--- config.mk ---
export PLATFORM = ihp-sg13g2
export DESIGN_NAME = interrupt_controller
export DESIGN_NICKNAME = d
export VERILOG_FILES = /design/src/rtl/interrupt_controller_pkg.sv /design/src/rtl/interrupt_controller_priority_encoder.sv /design/src/rtl/interrupt_controller.sv
export SDC_FILE = /design/constraint.sdc
export NUM_CORES = 1
export LEC_CHECK = 0
export BUFFER_PORTS_ARGS = -buffer_cell sg13g2_buf_2
export CORE_MARGIN = 20
export CORE_UTILIZATION = 47
export DETAILED_ROUTE_END_ITERATION = 8
export PLACE_DENSITY = 0.9
export REMOVE_ABC_BUFFERS = 1
export SLEW_MARGIN = 25
export SYNTH_ARGS = -nofsm -noshare
export SYNTH_HDL_FRONTEND = slang
export SYNTH_HIERARCHICAL = 1
export SYNTH_SLANG_ARGS = --single-unit
--- constraint.sdc ---
create_clock -name clk4_2 -period 1.57 [get_ports clk4_2]
set_clock_uncertainty 0.1 [all_clocks]
set_input_delay 0.314 -clock clk4_2 [delete_from_list [all_inputs] [get_ports clk4_2]]
set_output_delay 0.314 -clock clk4_2 [all_outputs]
set_load 0.05 [all_outputs]
--- src/rtl/interrupt_controller_pkg.sv ---
// Shared definitions for the interrupt flag/enable controller: channel numbers,
// default register addresses, vector layout and the request state encoding.
package gb_int_pkg;

    localparam int unsigned INT_VBLANK = 0;
    localparam int unsigned INT_STAT   = 1;
    localparam int unsigned INT_TIMER  = 2;
    localparam int unsigned INT_SERIAL = 3;
    localparam int unsigned INT_JOYPAD = 4;

    localparam logic [15:0] ADDR_IF_DEFAULT       = 16'hFF0F;
    localparam logic [15:0] ADDR_IE_DEFAULT       = 16'hFFFF;
    localparam logic [15:0] VECTOR_BASE_DEFAULT   = 16'h0040;
    localparam int unsigned VECTOR_STRIDE_DEFAULT = 8;

    typedef enum logic {
        ST_IDLE,
        ST_REQUEST
    } int_state_t;

    // Vector address arithmetic wraps at 16 bits.
    function automatic logic [15:0] vector_addr(input logic [15:0] base,
                                                input int unsigned stride,
                                                input logic [2:0]  idx);
        return 16'(32'(base) + stride * 32'(idx));
    endfunction

endpackage

--- src/rtl/interrupt_controller_priority_encoder.sv ---
// Fixed-priority encoder: reports the lowest set bit among the first NUM_INT
// masked flags.
module int_priority_encoder #(
    parameter int unsigned NUM_INT = 5
) (
    input  logic [7:0] flags,
    output logic [2:0] index,
    output logic       valid
);

    // Bits at or above NUM_INT are never candidates; folded here only so the
    // full bus width is consumed.
    logic unused_flags;
    assign unused_flags = ^flags;

    always_comb begin
        index = '0;
        valid = 1'b0;
        for (int unsigned i = 0; i < NUM_INT; i++) begin
            if (!valid && flags[i]) begin
                valid = 1'b1;
                index = 3'(i);
            end
        end
    end

endmodule

--- src/rtl/interrupt_controller.sv ---
// NUM_INT-channel interrupt controller: edge-captured IF flags, IE enables,
// fixed-priority arbitration and a registered request/acknowledge to the CPU.
module interrupt_controller #(
    parameter int unsigned NUM_INT       = 5,
    parameter logic [15:0] ADDR_IF       = gb_int_pkg::ADDR_IF_DEFAULT,
    parameter logic [15:0] ADDR_IE       = gb_int_pkg::ADDR_IE_DEFAULT,
    parameter logic [15:0] VECTOR_BASE   = gb_int_pkg::VECTOR_BASE_DEFAULT,
    parameter int unsigned VECTOR_STRIDE = gb_int_pkg::VECTOR_STRIDE_DEFAULT
) (
    input  logic               clk4_2,
    input  logic               reset_n,
    input  logic               write,
    input  logic [15:0]        address_bus_offset,
    input  logic [7:0]         data_in,
    input  logic [NUM_INT-1:0] int_sig,
    input  logic               IME,
    input  logic               int_ack,
    output logic [7:0]         IF,
    output logic [7:0]         IE,
    output logic               int_pending,
    output logic               int_req,
    output logic [15:0]        int_vector,
    output logic [2:0]         int_index
);

    import gb_int_pkg::*;

    int_state_t         state;
    logic [NUM_INT-1:0] sig_d;
    logic [NUM_INT-1:0] edge_det;
    logic [NUM_INT-1:0] if_flags;
    logic [NUM_INT-1:0] if_next;
    logic [7:0]         ie_reg;
    logic [7:0]         if_ext;
    logic [7:0]         masked;
    logic [2:0]         cand;
    logic               cand_valid;
    logic               wr_if;
    logic               wr_ie;
    logic               cur_flag;
    logic               cur_en;

    assign wr_if    = write && (address_bus_offset == ADDR_IF);
    assign wr_ie    = write && (address_bus_offset == ADDR_IE);
    assign edge_det = int_sig & ~sig_d;

    always_comb begin
        if_ext                = '0;
        if_ext[NUM_INT-1:0]   = if_flags;
        IF                    = '1;
        IF[NUM_INT-1:0]       = if_flags;
    end

    assign IE          = ie_reg;
    assign masked      = if_ext & ie_reg;
    assign int_pending = |masked;
    assign cur_flag    = if_ext[int_index];
    assign cur_en      = ie_reg[int_index];

    int_priority_encoder #(
        .NUM_INT (NUM_INT)
    ) u_prio (
        .flags (masked),
        .index (cand),
        .valid (cand_valid)
    );

    // Bus load, then ack clear, then hardware edge: later steps override.
    always_comb begin
        if_next = if_flags;
        if (wr_if) begin
            if_next = data_in[NUM_INT-1:0];
        end
        for (int unsigned i = 0; i < NUM_INT; i++) begin
            if (state == ST_REQUEST && int_ack && 3'(i) == int_index) begin
                if_next[i] = 1'b0;
            end
        end
        if_next = if_next | edge_det;
    end

    always_ff @(posedge clk4_2 or negedge reset_n) begin
        if (!reset_n) begin
            sig_d    <= '0;
            if_flags <= '0;
            ie_reg   <= '0;
        end else begin
            sig_d    <= int_sig;
            if_flags <= if_next;
            if (wr_ie) begin
                ie_reg <= data_in;
            end
        end
    end

    // Cancel is judged on the registered IF/IE/IME, so a bus clear of the
    // serviced flag drops the request one edge after the write lands.
    always_ff @(posedge clk4_2 or negedge reset_n) begin
        if (!reset_n) begin
            state      <= ST_IDLE;
            int_req    <= 1'b0;
            int_vector <= '0;
            int_index  <= '0;
        end else begin
            case (state)
                ST_IDLE: begin
                    if (IME && cand_valid) begin
                        state      <= ST_REQUEST;
                        int_req    <= 1'b1;
                        int_index  <= cand;
                        int_vector <= vector_addr(VECTOR_BASE, VECTOR_STRIDE, cand);
                    end
                end
                ST_REQUEST: begin
                    if (int_ack || !IME || !cur_flag || !cur_en) begin
                        state   <= ST_IDLE;
                        int_req <= 1'b0;
                    end
                end
                default: begin
                    state   <= ST_IDLE;
                    int_req <= 1'b0;
                end
            endcase
        end
    end

endmodule

==> results of run 1 <==
critical path, stage by stage, from the launching register on:
cell,delay (ps)
sg13g2_dfrbpq_1,200
sg13g2_and2_1,140
sg13g2_nor4_1,170
sg13g2_nand2b_1,80
sg13g2_buf_2,140
worst max path at each step:
stage,end,slack [ps],cells after the start
CTS,int_pending,220,4
finish,int_pending,220,4
global route,int_pending,140,4
floorplan,state,220,4
global placement,IE[0],200,5
detailed placement,IE[1],120,5
cell families (layout without fill, tap and decap cells):
family | after synthesis | count (layout) | synth area share (%)
AOI/OAI and AO/OA | 8 | 8 | 3.91
muxes | 11 | 11 | 8.61
buffers and inverters | 22 | 69 | 7.05
DFF | 24 | 24 | 50.7
other | 2 | 15 | 0.626
and+or+nand+nor | 65 | 65 | 29.1
final cells by class:
cell class	instances	area (um^2)
Clock buffer	5	72.6
Timing Repair Buffer	62	550
Fill cell	227	1590
Sequential cell	24	1180
Multi-Input combinational cell	84	963
Inverter	2	10.9
Tie cell	15	109
layer usage:
metal	routed length, um	up-vias	share of wire [%]	track usage (%)
Metal1	-	583	-	-
Metal2	2800	507	51	15.6
Metal3	2570	26	47	10.4
Metal4	81	0	1.5	0
Metal5	0	-	0	0
cell usage in the layout (no fill, tap or decap):
master / n
sg13g2_buf_1: 7
sg13g2_mux2_1: 11
sg13g2_dfrbpq_1: 24
sg13g2_nor2b_1: 4
sg13g2_nor3_1: 1
sg13g2_nor2_2: 1
sg13g2_nand4_1: 13
sg13g2_a21oi_1: 3
sg13g2_a221oi_1: 2
sg13g2_nand2_1: 1
sg13g2_tielo: 12
sg13g2_nand3_1: 9
sg13g2_inv_1: 2
sg13g2_nand3b_1: 8
sg13g2_buf_2: 55
sg13g2_or4_1: 1
sg13g2_nor2_1: 2
sg13g2_buf_4: 5
sg13g2_nor4_2: 2
sg13g2_nor4_1: 2
sg13g2_a22oi_1: 2
sg13g2_and2_1: 9
sg13g2_nand2b_1: 12
sg13g2_a21o_1: 1
sg13g2_tiehi: 3
power by group through the flow:
stage	Clock (mW)	Sequential (mW)	Combinational, mW
after floorplan	0	0.822	0.0443
after global placement	0	0.820	0.0864
after detailed placement	0	0.820	0.0888
after CTS	0.239	0.811	0.0893
after global routing	0.264	0.810	0.0985
final	0.235	0.811	0.0919
flip-flops by register name, indices dropped and copies added, names as in the netlist:
name and flops:
int_vector 2, IE 8, sig_d 5, int_req 1, state 1, int_index 2, if_flags 5
Yosys cell counts, drive strengths merged, types with 2 or more instances:
cell type and n:
dfrbpq 24, buf 20, nand4 13, nand2b 12, mux2 11, and2 9, nand3 9, nand3b 8
nor2b 4, nor4 4, a21oi 3, nor2 3, a221oi 2, a22oi 2, inv 2
==> results by stage, run 1 <==
Synth:
- The largest area contributor in the netlist is sg13g2_dfrbpq_1.
- The area share of the largest cell type after synthesis is 50.7%.
- The number of cells produced by synthesis is 132.
- Yosys printed 4 warnings.
- By area the synthesized netlist is led by sg13g2_dfrbpq_1 (51%), sg13g2_mux2_1 (8.6%), sg13g2_nand4_1 (6.1%).
- The share of the Yosys chip area taken by registers is 50.7%.
- The count of cell types in the netlist is 24.
- The synthesized netlist occupies a cell area of 0.00232 mm^2.
- In this run the mean area of a mapped cell was 17.6 um^2.
- The number of synthesized register bits is 24.
- The flip-flop cell with the highest count after synthesis is sg13g2_dfrbpq_1.

Floorplanning:
- For this configuration, the core starts out at a cell density of 51.8%.
- The area of the core is 0.00447 mm^2.
- From left edge to right edge, the die measures 110 um.
- The number of top-level pins is 71.
- The number of well taps is 0.
- The standard-cell row count is 17.
- The area of the die is 0.0121 mm^2.
- From bottom edge to top edge, the die measures 110 um.

Cells and area:
- Once layout is complete, the cells apart from fillers number 192.
- The number of nets at the end of the flow is 228.
- The utilization of the core after routing is 64.4%.
- Summing all non-filler instances in the final layout gives an area of 0.00288 mm^2.
- The area growth from synthesis to layout is 24.4%.
- The fraction of final layout cells sized beyond drive strength 1 is 32.8%.
- The repair_antennas step left the layout with diodes totalling 0.

STA:
- The setup violation total in the final timing report is 0.
- The shortest period the worst path allows is 1350 ps.
- The final worst-path cycle share is 85.9%.
- The final-report max-slew violation count is 0.
- The number of max-fanout violations in the final report came to 0.
- Setup repair after global routing left no endpoint under its margin.
- Hold is met by 112 ps.
- Once routing completed, OpenROAD measured the worst setup slack at 222 ps.
- The setup total negative slack is 0 ps.
- The headroom to the max-slew limit is 88.5%.
- The actual transition at the worst max-transition pin is 289 ps.
- Timing would allow up to 0.742 GHz.
- The count of final hold-check violations is 0.

Power:
- IR analysis of the VDD net gives a maximum drop of 9.51 mV.
- The design draws 1.14 mW.
- The switching share of power is 16.0%.
- For this design the static power due to leakage is 116 nW.
- The logic gate share of total power is 8.1%.
- Dividing total power by cell area gives a power density of 395 mW/mm^2.
- The clock network burns 20.7% of the power.
- Sequential cells account for 71.3% of the total power.
- The internal cell power is 0.956 mW.
- The switching power total is 0.182 mW.

Drt:
- The detailed-routing iteration count for the pre-antenna-repair pass is 4.
- After detailed routing, the number of vias per cell comes to 5.81.
- The sum of routed wire length over all layers is 5.45 mm.
- The detail route stage leaves a number of antenna-violating nets equal to 0.
- The routed via count is 1116.
- The total DRC errors in the routed layout is 0.
- The mean routed wirelength per cell is 28.4 um.
- The first routing iteration left 85 violations.

Placed design:
- In this run the tool buffered the top-level ports with 55 buffer cells.
- Counting tap cells, the placed design contains a total of 187 instances.
- The congestion estimate from routability-driven global placement came to 0.607.
- Once detailed placement completed, the half-perimeter wirelength came to 4.55 mm.
- The cell area reported after detailed placement is 0.00281 mm^2.
- The post-place setup slack is 124 ps.

Clock network:
- The clock slew seen by the registers of the worst setup and hold paths is 40 ps.
- The longest clock path from root to sink contains 2 buffers.
- The number of buffers created by CTS is 5.
- The number of buffers added for setup after CTS is 0.
- The deepest level of the CTS H-tree is 2.
- CTS saw 24 sinks.
- TritonCTS built the clock tree.
- Clock latency on the worst-skew pair, taken at its later pin, is 190 ps.
- In this run, post-CTS repair resized a total of 0 instances.
- Buffers inserted to repair hold after CTS numbered 0.
- The cell sitting at the root of the clock tree is a sg13g2_buf_4.

Worst setup path:
- The kind of critical path is flop to output pin.
- For the worst setup path, the data required time is 1160 ps.
- The cell count of the worst reg-to-reg path is 5.
- The element type at the critical path end is an output pin.
- The origin of the worst setup path is IE[3].
- The worst-case register-to-register setup slack is 360 ps.
- At the worst endpoint, the arrival time is 930 ps.
- The endpoint identified for the worst register-to-register timing path is int_index[0].
- The reg-to-reg startpoint is if_flags[1].
- STA classifies the critical path startpoint as a flop.
- In this run the worst path has a maximum fanout of 5.

Min path:
- In this run the worst hold path is classified as primary input to flop.
- For hold timing, the worst endpoint is sig_d[1].
- The startpoint of the most critical hold path is int_sig[1].
- Counting instances, the worst hold path has a depth of 1.

Global route:
- The total grt overflow is 0.
- The global-route total usage across every layer is 6.35%.
- The first global-routing pass estimated 8.27 mm of wire.
- Entering global routing, the biggest net connects 9 pins.
- The number of antenna violations at the first check in global routing is 0.
- The number of global-route vias before repair is 1206.

Run:
- The number of max-capacitance violations reported is 0.

Status:
- The flow ran to the end, and the final reports show no timing, DRC or antenna violations.
Note: power is estimated with default switching activity, not from simulation.
==> run 2, diff against run 1 <==
--- a/config.mk
+++ b/config.mk
@@ -7,9 +7,9 @@
 export LEC_CHECK = 0
 export BUFFER_PORTS_ARGS = -buffer_cell sg13g2_buf_2
 export CORE_MARGIN = 20
-export CORE_UTILIZATION = 47
+export CORE_UTILIZATION = 51
 export DETAILED_ROUTE_END_ITERATION = 8
-export PLACE_DENSITY = 0.9
+export PLACE_DENSITY = 0.95
 export REMOVE_ABC_BUFFERS = 1
 export SLEW_MARGIN = 25
 export SYNTH_ARGS = -nofsm -noshare
==> constraint.sdc (replaced) <==
create_clock -name clk4_2 -period 1.6 [get_ports clk4_2]
set_clock_uncertainty 0.1 [all_clocks]
set_input_delay 0.32 -clock clk4_2 [delete_from_list [all_inputs] [get_ports clk4_2]]
set_output_delay 0.32 -clock clk4_2 [all_outputs]
set_load 0.05 [all_outputs]
==> run 2 against run 1 <==
Register-to-register slack better by 30 ps. Worst hold slack worse by 11 ps. First-iteration DRC count up 72%. Sequential cell count unchanged. Cell count unchanged. Critical path depth unchanged. Combinational power down 2%.
==> results by stage, run 2 (same netlist as run 1, synthesis figures left out) <==
Power:
- The total power consumption of the routed design was 1.06 mW (-6.5%).
- The internal cell power is 0.880 mW (-7.9%).
- The static leakage power is 108 nW (-7.1%).
- The worst supply voltage drop on vdd came to 4.38 mV (-54%).
- The power per cell area came to 373 mW/mm^2 (-5.6%).
- The clock group share of total power is 17.3% (-3.4 points).
- The switching share of power was 17.3% (+1.3 points).
- The switching power total is 0.184 mW (+1.1%).
- The logic gate share of total power is 8.5% (+0.4 points).
- The sequential fraction of design power is 74.2% (+2.9 points).

Floorplanning:
- The number of top-level pins is 71 (unchanged).
- The area of the die was 0.0115 mm^2 (-5.0%).
- The initial core utilization is 53.7% (+1.9 points).
- The x dimension of the die is 107 um (-2.5%).
- The area of the core is 0.00432 mm^2 (-3.4%).
- The number of well taps is 0 (unchanged).
- The vertical extent of the die is 107 um (-2.5%).
- The standard-cell row count is 17 (unchanged).

Worst setup path:
- The worst-case register-to-register setup slack was 390 ps (+30 ps).
- The cell at the slowest stage of the critical path is sg13g2_dfrbpq_1.
- The worst setup path is captured at an output pin.
- The kind of cell with the highest combined delay on the critical path is simple AND/OR/NAND/NOR gates.
- The delay contributed by the slowest stage of the critical path is 240 ps (+40 ps).
- The top fanout value on the critical path is 5 (unchanged).
- The critical path data arrival time is 980 ps (+50 ps).
- Walking the worst path, the cells encountered are and2_1 > nor4_1 > nand2b_1 > buf_2.
- The number of buffers and inverters on the critical path came to 1 (unchanged).
- The required time of the critical path is 1180 ps (+20 ps).
- STA classifies the critical path startpoint as a flop.
- The setup path with the least slack is of type flop to output pin.

Drt:
- The routed via count is 1158 (+3.8%).
- The length of routed Metal3 wiring came to 2.02 mm (-22%).
- The detailed-routing iteration count for the pre-antenna-repair pass is 4 (unchanged).
- The total DRC errors in the routed layout was 0 (unchanged).
- The sum of routed wire length over all layers was 5.81 mm (+6.6%).
- The via density per instance came to 6.03 (+3.8%).
- The routed length on Metal4 is 357 um (+340%).
- The number of antenna-violating nets in the routed design came to 0 (unchanged).
- The wire length on Metal2 is 3.43 mm (+23%).
- The mean routed wirelength per cell is 30.2 um (+6.6%).
- The initial DRC count came to 146 (+72%).

Placed design:
- The number of port buffers was 55 (unchanged).
- The HPWL after detailed placement came to 4.94 mm (+8.5%).
- The count of placed standard cells including taps was 187 (unchanged).
- The routability-driven placement congestion ratio is 0.515 (-15%).

Clock network:
- The deepest level of the CTS H-tree is 2 (unchanged).
- The clock net sink count came to 24 (unchanged).
- The cts-stage hold buffer count was 0 (unchanged).
- The later-pin clock latency in the skew report is 200 ps (about the same).
- The largest buffer count on any clock path is 2 (unchanged).
- The number of buffers added for setup after CTS is 0 (unchanged).
- The clock slew seen by the registers of the worst setup and hold paths is 70 ps (+30 ps).
- TritonCTS built the clock tree.
- The number of instances resized during post-cts repair came to 0 (unchanged).
- The number of buffers created by CTS is 5 (unchanged).
- The tree is rooted in a sg13g2_buf_2.

STA:
- Setup repair after global routing left no endpoint under its margin.
- The headroom to the max-slew limit came to 89.0% (+0.52 points).
- The shortest period the worst path allows is 1400 ps.
- The actual transition at the worst max-transition pin was 276 ps (-13.1 ps).
- The count of final hold-check violations is 0 (unchanged).
- The maximum clock frequency is 0.712 GHz.
- After layout, the worst path uses 87.7% of the clock period.
- The final-report max-slew violation count came to 0 (unchanged).
- The final-layout worst hold slack is 101 ps (-11.1 ps).
- The setup total negative slack is 0 ps (unchanged).
- The number of max-fanout violations in the final report is 0 (unchanged).
- The setup violation total in the final timing report is 0 (unchanged).

Min path:
- The path class of the tightest hold or removal check is primary input to flop.

Cells and area:
- The final non-filler cell total is 192 (unchanged).
- The number of flip-flops in the largest register is 8 (unchanged).
- The most common cell after layout, fill and taps aside is sg13g2_buf_2.
- The area growth from synthesis to layout is 23.2%.
- The area occupied by registers is 0.00118 mm^2 (unchanged).
- The number of antenna diodes is 0 (unchanged).
- The footprint of the multi-input gates is 963 um^2 (unchanged).
- In the layout the commonest cells are sg13g2_buf_2 (60), sg13g2_dfrbpq_1 (24), sg13g2_nand4_1 (13).
- The fraction of final layout cells sized beyond drive strength 1 is 32.8% (unchanged).
- The count of filler cells inserted in the layout is 218 (-4.0%).
- The number of nets at the end of the flow is 228 (unchanged).

Global route:
- The total grt overflow is 0 (unchanged).
- The first-pass GRT wire length is 8.53 mm (+3.2%).
- The global-route total usage across every layer came to 7.27% (+0.92 points).
- The maximum number of pins on one net before global-route repair came to 9 (unchanged).
- The number of antenna violations at the first check in global routing was 0 (unchanged).
- The number of global-route vias before repair is 1146 (-5.0%).

Status:
- The run finished with clean final reports.

Run:
- The number of max-capacitance violations reported is 0 (unchanged).
-- run 2: routing by layer --
metal   up-vias  share of wire [%]  GRT usage [%]
Metal5        -                  0              0
Metal4        0                6.1          0.607
Metal2      517                 59           21.5
Metal1      584                  -              -
Metal3       57                 35           8.72
-- run 2: power by group through the flow --
stage                     sequential (mW)  clock, mW  combinational (mW)
after floorplan                     0.807          0              0.0434
after global placement              0.805          0              0.0847
after detailed placement            0.805          0              0.0878
after CTS                           0.790      0.187              0.0879
after global routing                0.788      0.211              0.0962
final                               0.790      0.184              0.0902
-- run 2: final timing paths --
| check | from | endpoint | cells after the start |
|---|---|---|---|
| max in group asynchronous | reset_n | sig_d[2] | 2 |
| max | if_flags[3] | int_pending | 4 |
| min in group asynchronous | reset_n | sig_d[3] | 1 |
| min reg2reg | int_vector[6] | int_vector[6] | 1 |
| max reg2reg | if_flags[3] | int_index[0] | 5 |
| min | int_sig[1] | sig_d[1] | 1 |
-- run 2: cell type report --
type | instances | share of cell area [%]
Sequential cell | 24 | 41.2
Multi-Input combinational cell | 84 | 33.8
Timing Repair Buffer | 62 | 19.3
Tie cell | 15 | 3.81
Clock buffer | 5 | 1.59
Inverter | 2 | 0.381
-- run 2: worst reg2reg max path: cells and delay by family (launching register included) --
kind / cells / stage delay (ps)
multiplexers: 1 / 200
AND/OR/NAND/NOR: 4 / 540
flip-flops: 1 / 250
-- run 2: per-stage QoR --
step                utilization, %  area (um^2)  worst slack (ps)
detailed placement            65.0         2810               186
finish                        66.1         2850               196
global placement              65.0         2810               236
global route                  66.1         2850               125
CTS                           66.1         2850               189
floorplan                        -         2260               249
